### config.mk
export PLATFORM = ihp-sg13g2
export DESIGN_NAME = sync_fifo_param_flat
export DESIGN_NICKNAME = d
export VERILOG_FILES = /design/src/rtl/sync_fifo_param_if.sv /design/src/rtl/sync_fifo_param.sv /design/src/flat_wrapper.sv
export SDC_FILE = /design/constraint.sdc
export NUM_CORES = 2
export LEC_CHECK = 0
export BUFFER_PORTS_ARGS = -buffer_cell sg13g2_buf_2
export CELL_PAD_IN_SITES_DETAIL_PLACEMENT = 2
export CELL_PAD_IN_SITES_GLOBAL_PLACEMENT = 2
export CORE_UTILIZATION = 50
export DETAILED_ROUTE_END_ITERATION = 7
export PLACE_DENSITY = 0.91
export RECOVER_POWER = 25
export SETUP_SLACK_MARGIN = 0.02
export SLEW_MARGIN = 20
export SYNTH_ARGS = -nofsm -noshare
export SYNTH_HDL_FRONTEND = slang
export SYNTH_SLANG_ARGS = --single-unit
### constraint.sdc
create_clock -name clk_in -period 3.2 [get_ports clk_in]
set_input_delay 0.48 -clock clk_in [delete_from_list [all_inputs] [get_ports clk_in]]
set_output_delay 0.48 -clock clk_in [all_outputs]
set_load 0.01 [all_outputs]
### src/rtl/sync_fifo_param_if.sv
// Producer/consumer-side signal bundle of the parametrised single-clock FIFO.
// Clock and reset stay outside the bundle as plain ports of the FIFO.
interface sync_fifo_param_if #(
    parameter int DWIDTH = 8,
    parameter int AWIDTH = 8
);
    logic [DWIDTH-1:0] d_in;
    logic              wr;
    logic              rd;
    logic              flush;
    logic              clr_err;
    logic [DWIDTH-1:0] d_out;
    logic              d_valid;
    logic              empty;
    logic              full;
    logic              almost_empty;
    logic              almost_full;
    logic [AWIDTH:0]   count;
    logic              ov_flw;
    logic              ud_flw;

    // Handshake: wr is taken on a clock edge only when full is low before that
    // edge, rd only when empty is low; a refused request raises a sticky error.
    modport master (
        output d_in, wr, rd, flush, clr_err,
        input  d_out, d_valid, empty, full, almost_empty, almost_full, count, ov_flw, ud_flw
    );
    modport slave (
        input  d_in, wr, rd, flush, clr_err,
        output d_out, d_valid, empty, full, almost_empty, almost_full, count, ov_flw, ud_flw
    );
endinterface

### src/rtl/sync_fifo_param.sv
// Single-clock FIFO with parametrised width/depth, thresholds, sticky errors, flush
// and a choice of registered (FWFT=0) or first-word-fall-through (FWFT=1) read port.
module sync_fifo_param #(
    parameter int DWIDTH   = 8,
    parameter int AWIDTH   = 8,
    parameter int AF_LEVEL = 192,
    parameter int AE_LEVEL = 64,
    parameter int FWFT     = 0
) (
    input logic              clk_in,
    input logic              rst,
    sync_fifo_param_if.slave bus
);
    localparam int DEPTH = 1 << AWIDTH;
    localparam logic [AWIDTH:0] AF_CNT = AF_LEVEL[AWIDTH:0];
    localparam logic [AWIDTH:0] AE_CNT = AE_LEVEL[AWIDTH:0];

    logic [DWIDTH-1:0] mem_q [DEPTH];
    logic [AWIDTH:0]   wr_ptr_q, wr_ptr_d;
    logic [AWIDTH:0]   rd_ptr_q, rd_ptr_d;
    logic [AWIDTH:0]   count_w;
    logic              empty_w, full_w;
    logic              wr_acc, rd_acc;
    logic              ov_q, ov_d;
    logic              ud_q, ud_d;

    // Extra pointer MSB is the wrap bit, so full and empty stay distinguishable.
    always_comb begin
        count_w  = wr_ptr_q - rd_ptr_q;
        empty_w  = (wr_ptr_q == rd_ptr_q);
        full_w   = (wr_ptr_q[AWIDTH] != rd_ptr_q[AWIDTH]) &&
                   (wr_ptr_q[AWIDTH-1:0] == rd_ptr_q[AWIDTH-1:0]);
        wr_acc   = bus.wr & ~full_w & ~bus.flush;
        rd_acc   = bus.rd & ~empty_w & ~bus.flush;
        wr_ptr_d = bus.flush ? '0 : wr_ptr_q + {{AWIDTH{1'b0}}, wr_acc};
        rd_ptr_d = bus.flush ? '0 : rd_ptr_q + {{AWIDTH{1'b0}}, rd_acc};
        // A new error in the same cycle as clr_err wins; flush suppresses errors.
        ov_d     = (bus.wr & full_w & ~bus.flush) | (ov_q & ~bus.clr_err);
        ud_d     = (bus.rd & empty_w & ~bus.flush) | (ud_q & ~bus.clr_err);
    end

    always_ff @(posedge clk_in) begin
        if (!rst) begin
            wr_ptr_q <= '0;
            rd_ptr_q <= '0;
            ov_q     <= 1'b0;
            ud_q     <= 1'b0;
        end else begin
            wr_ptr_q <= wr_ptr_d;
            rd_ptr_q <= rd_ptr_d;
            ov_q     <= ov_d;
            ud_q     <= ud_d;
        end
    end

    always_ff @(posedge clk_in) begin
        if (rst && wr_acc) begin
            mem_q[wr_ptr_q[AWIDTH-1:0]] <= bus.d_in;
        end
    end

    assign bus.count        = count_w;
    assign bus.empty        = empty_w;
    assign bus.full         = full_w;
    assign bus.almost_empty = (count_w <= AE_CNT);
    assign bus.almost_full  = (count_w >= AF_CNT);
    assign bus.ov_flw       = ov_q;
    assign bus.ud_flw       = ud_q;

    generate
        if (FWFT == 0) begin : g_std
            logic [DWIDTH-1:0] d_out_q, d_out_d;
            logic              d_valid_q, d_valid_d;

            always_comb begin
                d_out_d   = d_out_q;
                d_valid_d = rd_acc;
                if (rd_acc) begin
                    d_out_d = mem_q[rd_ptr_q[AWIDTH-1:0]];
                end
            end

            always_ff @(posedge clk_in) begin
                if (!rst) begin
                    d_out_q   <= '0;
                    d_valid_q <= 1'b0;
                end else begin
                    d_out_q   <= d_out_d;
                    d_valid_q <= d_valid_d;
                end
            end

            assign bus.d_out   = d_out_q;
            assign bus.d_valid = d_valid_q;
        end else begin : g_fwft
            // Head word is presented directly; driven to zero while nothing is stored.
            assign bus.d_out   = empty_w ? '0 : mem_q[rd_ptr_q[AWIDTH-1:0]];
            assign bus.d_valid = ~empty_w;
        end
    endgenerate
endmodule

### src/flat_wrapper.sv
// flat-port wrapper written by rule: the top's interface ports become plain ports
module sync_fifo_param_flat 
#(
    parameter int DWIDTH   = 8,
    parameter int AWIDTH   = 8,
    parameter int AF_LEVEL = 192,
    parameter int AE_LEVEL = 64,
    parameter int FWFT     = 0
)
  (clk_in, rst, bus_d_in, bus_wr, bus_rd, bus_flush, bus_clr_err, bus_d_out, bus_d_valid, bus_empty, bus_full, bus_almost_empty, bus_almost_full, bus_count, bus_ov_flw, bus_ud_flw);
  sync_fifo_param_if #(.DWIDTH(DWIDTH), .AWIDTH(AWIDTH)) bus_i ();
  input logic clk_in;
  input logic rst;
  input wire logic [$bits(bus_i.d_in)-1:0] bus_d_in;
  input wire logic [$bits(bus_i.wr)-1:0] bus_wr;
  input wire logic [$bits(bus_i.rd)-1:0] bus_rd;
  input wire logic [$bits(bus_i.flush)-1:0] bus_flush;
  input wire logic [$bits(bus_i.clr_err)-1:0] bus_clr_err;
  output wire logic [$bits(bus_i.d_out)-1:0] bus_d_out;
  output wire logic [$bits(bus_i.d_valid)-1:0] bus_d_valid;
  output wire logic [$bits(bus_i.empty)-1:0] bus_empty;
  output wire logic [$bits(bus_i.full)-1:0] bus_full;
  output wire logic [$bits(bus_i.almost_empty)-1:0] bus_almost_empty;
  output wire logic [$bits(bus_i.almost_full)-1:0] bus_almost_full;
  output wire logic [$bits(bus_i.count)-1:0] bus_count;
  output wire logic [$bits(bus_i.ov_flw)-1:0] bus_ov_flw;
  output wire logic [$bits(bus_i.ud_flw)-1:0] bus_ud_flw;
  assign bus_i.d_in = bus_d_in;
  assign bus_i.wr = bus_wr;
  assign bus_i.rd = bus_rd;
  assign bus_i.flush = bus_flush;
  assign bus_i.clr_err = bus_clr_err;
  assign bus_d_out = bus_i.d_out;
  assign bus_d_valid = bus_i.d_valid;
  assign bus_empty = bus_i.empty;
  assign bus_full = bus_i.full;
  assign bus_almost_empty = bus_i.almost_empty;
  assign bus_almost_full = bus_i.almost_full;
  assign bus_count = bus_i.count;
  assign bus_ov_flw = bus_i.ov_flw;
  assign bus_ud_flw = bus_i.ud_flw;
  sync_fifo_param #(.DWIDTH(DWIDTH), .AWIDTH(AWIDTH), .AF_LEVEL(AF_LEVEL), .AE_LEVEL(AE_LEVEL), .FWFT(FWFT)) u_core (.clk_in(clk_in), .rst(rst), .bus(bus_i));
endmodule
==> summary.txt <==
Placed design
  – Detailed placer's ending HPWL: 316 mm
  – Post-Place Worst Slack: 0.185 ns
  – Gp weighted congestion: 0.494
  – Input/output buffers: 37

CTS
  – Clock sink total: 2,077
  – Count of hold-fix buffers inserted at cts: 0
  – Clock transition at the registers of the reported paths: 0.03 ns
  – Level count of the clock H-tree: 6
  – TritonCTS clock tree: built
  – Max Buffers Root-to-Sink: 4
  – Root cell of the clock tree: sg13g2_buf_16
  – Source-to-sink clock delay at the later pin of the worst-skew pair: 0.47 ns
  – Number of CTS-inserted buffers: 341

Pwr
  – Pwr Density: 294 nW/um^2
  – Leakage power total: 10,500 nW
  – Worst supply voltage drop on vdd: 11,900 uV

Synthesis
  – Synthesis-stage register bit count: 2,077
  – Cell count after synthesis: 6,642
  – Mapped Area: 179,000 sq um
  – Area share of xor/xnor cells in the synthesized design: 0.268%
  – Post-synthesis simple-gate area fraction: 3.73%
  – Number of warnings reported in the yosys synthesis log: 1
  – Largest cells by area after synthesis: sg13g2_dfrbpq_1 (57%), sg13g2_mux2_1 (21%), sg13g2_mux4_1 (12%)
  – Dominant combinational cell family by area after synthesis: multiplexers
  – Synth top cells by count: sg13g2_mux2_1 (2,100), sg13g2_dfrbpq_1 (2,077), sg13g2_mux4_1 (542), sg13g2_buf_1 (309), sg13g2_buf_2 (307)
  – Most instantiated flip-flop cell in the synthesis netlist: sg13g2_dfrbpq_1
  – Avg Cell Area, Syn: 26.9 sq um
  – Compound-Gate Fraction of Synth Area: 1.55%
  – Proportion of netlist area held by the largest area contributor: 56.9%
  – Multiplexer area fraction after synthesis: 32.8%
  – Sequential cell area fraction in the yosys report: 56.9%
  – Count of unique library cells instantiated by Yosys: 37
  – Leading cell type by number of instances after synthesis: sg13g2_mux2_1
  – Cell taking the most area after synthesis: sg13g2_dfrbpq_1

Cells and area
  – Post-route core utilization: 58.7%
  – Layout Area Growth over Synthesis: 16.4%
  – Count of inserted antenna diode cells: 0
  – Post-layout net count: 9,136
  – Fraction of final layout cells sized beyond drive strength 1: 5.53%

Die
  – I/O pin total: 38
  – Effective utilization at floorplan: 50.5%
  – Tapcell Cnt: 0
  – Cell Rows: 157
  – Floorplan Core Area: 355,000 sq um
  – Die Height: 633 microns
  – Width of the die: 633 microns
  – Die footprint: 401,000 sq um

Routing
  – Per-cell via count in the routed design: 7.27
  – Top Metal Used: Metal5
  – Drt total wl: 502 mm
  – Starting DRT DRC Count: 5,054
  – Sum of routed wire segments on Metal2: 267 mm
  – Drt wl/cell: 54.9 microns
  – Detail Route Metal4 WL: 30.9 mm
  – Metal3 WL: 203 mm
  – DR DRC count: 0
  – Post-DRT Antenna Nets: 0
  – Routed vias: 66,400
  – Pre-Repair DR Iteration Count: 5

Worst setup path
  – Number of cells on the worst reg-to-reg path: 11
  – Crit-path max FO: 8
  – Category of the critical setup timing path: reg -> reg
  – Required time at the worst-slack endpoint: 3.53 ns
  – Crit. End Element: flip-flop
  – CP cell instances: xor2_1 -> or4_1 -> nor3_1 -> nor2b_1 -> nand4_1 -> buf_4 -> buf_1 -> nor3_2 -> buf_1 -> nand2_1 -> mux2_1
  – Critical path buffers and inverters: 3
  – Cell count along the critical path: 11
  – Data arrival time of the worst path: 3.42 ns
  – Startpoint type of the worst setup path: flip-flop
  – Max stage delay on crit path: 0.46 ns
  – Top cell family by delay on the critical path: simple AND/OR/NAND/NOR gates
  – CP max stage cell: sg13g2_nand2_1
  – Cell mode on critical path: sg13g2_buf_1

Status
  – Violated checks: max-fanout violations
  – Outcome: complete, but fails checks

STA
  – Number of setup violations in the final report: 0
  – Slack of the critical path: 0.108 ns
  – Number of max-fanout violations in the final report: 1
  – Accumulated negative setup slack: 0 ns
  – Final worst path period share: 96.6%
  – F_max: 323 MHz
  – Measured slew at the worst slew-check pin: 1.03 ns
  – Layout Skew: 0.0178 ns
  – Min Clock Period, post-route: 3.09 ns
  – Max-Slew Margin vs Limit: 58.9%
  – Max-slew violation count: 0
  – Final number of hold-violating endpoints: 0

Global routing
  – Maximum number of pins on one net before global-route repair: 17
  – Global-route wire length before repair: 702 mm
  – All-Layer GR Usage: 15.7%
  – Via count of the first global-routing pass: 70,600
  – Number of antenna violations at the first check in global routing: 2
  – Residual overflow from global routing: 0

Worst hold path
  – Worst hold stages: 4
  – Type of the tightest min-delay check: in -> reg

Run
  – Number of max-cap violations: 0
[tightest hold or removal path: cells and delay by family]
kind / cells / cell delay (ns)
AOI/OAI and AO/OA: 1 / 0.06
and+or+nand+nor: 2 / 0.08
buffers and inverters: 1 / 0.07
[layer usage]
metal / vias up / GRT usage, %
Metal1: 29200 / -
Metal2: 34500 / 39.7
Metal3: 2610 / 22.9
Metal4: 37 / 1.91
Metal5: - / 0.00844
[report_power, final]
| group | total (W) | switching (W) | internal [W] |
|---|---|---|---|
| clock network | 0.0249 | 0.00880 | 0.0161 |
| logic | 0.00109 | 0.000898 | 0.000188 |
| registers | 0.0353 | 0.0000273 | 0.0352 |
| total | 0.0612 | 0.00972 | 0.0515 |
[metrics by stage]
| step | power, W | hold slack (ns) | cells | area, sq um |
|---|---|---|---|---|
| final | 0.0612 | 0.258 | 9133 | 208000 |
| after global routing | 0.0621 | 0.0937 | 9133 | 208000 |
| after CTS | 0.0609 | 0.0525 | 9128 | 208000 |
| after detailed placement | 0.0364 | 0.307 | 8772 | 192000 |
| after global placement | 0.0364 | 0.306 | 8772 | 192000 |
| after floorplan | 0.0361 | 0.287 | 8718 | 194000 |
[layout make-up]
cell class | instances | area, sq um
Multi-Input combinational cell | 3737 | 68600
Timing Repair Buffer | 867 | 6660
Clock buffer | 354 | 16000
Tie cell | 2077 | 15100
Fill cell | 17800 | 146000
Inverter | 21 | 118
Sequential cell | 2077 | 102000
[kinds of logic (layout without fill, tap and decap cells)]
kind of cell    Yosys count  after routing
flops                  2077           2077
other cells               1           2077
compound gates          270            270
mux                    2642           2642
xor+xnor                 33             33
buf+inv                 827           1242
simple gates            792            792
[state kept, by name, indices dropped and copies added, names as in the netlist]
name,flops
u_core.bus.d_out,8
u_core.bus.d_valid,1
u_core.bus.ov_flw,1
u_core.bus.ud_flw,1
u_core.mem_q,2048
u_core.rd_ptr_q,9
u_core.wr_ptr_q,9
[timing repair]
action / CTS / global route
setup buffers: 2 / 5
pin swaps: 2 / 3
setup endpoints to repair: 3 / 6
resized for setup: 0 / 8
[final timing paths]
| kind | endpoint | slack [ns] | startpoint |
|---|---|---|---|
| max | u_core.mem_q[199][1] | 0.11 | u_core.wr_ptr_q[5] |
| min | u_core.bus.ud_flw | 0.26 | bus_flush |
| max reg2reg | u_core.mem_q[199][1] | 0.11 | u_core.wr_ptr_q[5] |
| min reg2reg | u_core.mem_q[191][6] | 0.31 | u_core.mem_q[191][6] |
[placed cells by master, fill, tap and decap left out, types with 2 or more instances in the layout]
cell	n
sg13g2_a21o_1	13
sg13g2_a21oi_1	41
sg13g2_a221oi_1	38
sg13g2_a22oi_1	37
sg13g2_and2_1	38
sg13g2_buf_1	749
sg13g2_buf_16	353
sg13g2_buf_2	101
sg13g2_buf_4	10
sg13g2_buf_8	8
sg13g2_dfrbpq_1	2075
sg13g2_dfrbpq_2	2
sg13g2_inv_1	19
sg13g2_inv_2	2
sg13g2_mux2_1	2100
sg13g2_mux4_1	542
sg13g2_nand2_1	286
sg13g2_nand2_2	23
sg13g2_nand2b_1	132
sg13g2_nand3_1	66
sg13g2_nand3b_1	3
sg13g2_nand4_1	18
sg13g2_nor2_1	150
sg13g2_nor2b_1	21
sg13g2_nor2b_2	3
sg13g2_nor3_1	20
sg13g2_nor3_2	2
sg13g2_nor4_1	9
sg13g2_o21ai_1	140
sg13g2_or2_1	11
sg13g2_or3_1	4
sg13g2_or4_1	4
sg13g2_tiehi	2077
sg13g2_xnor2_1	26
sg13g2_xor2_1	7
No activity file was read; power rests on OpenSTA's default activity.
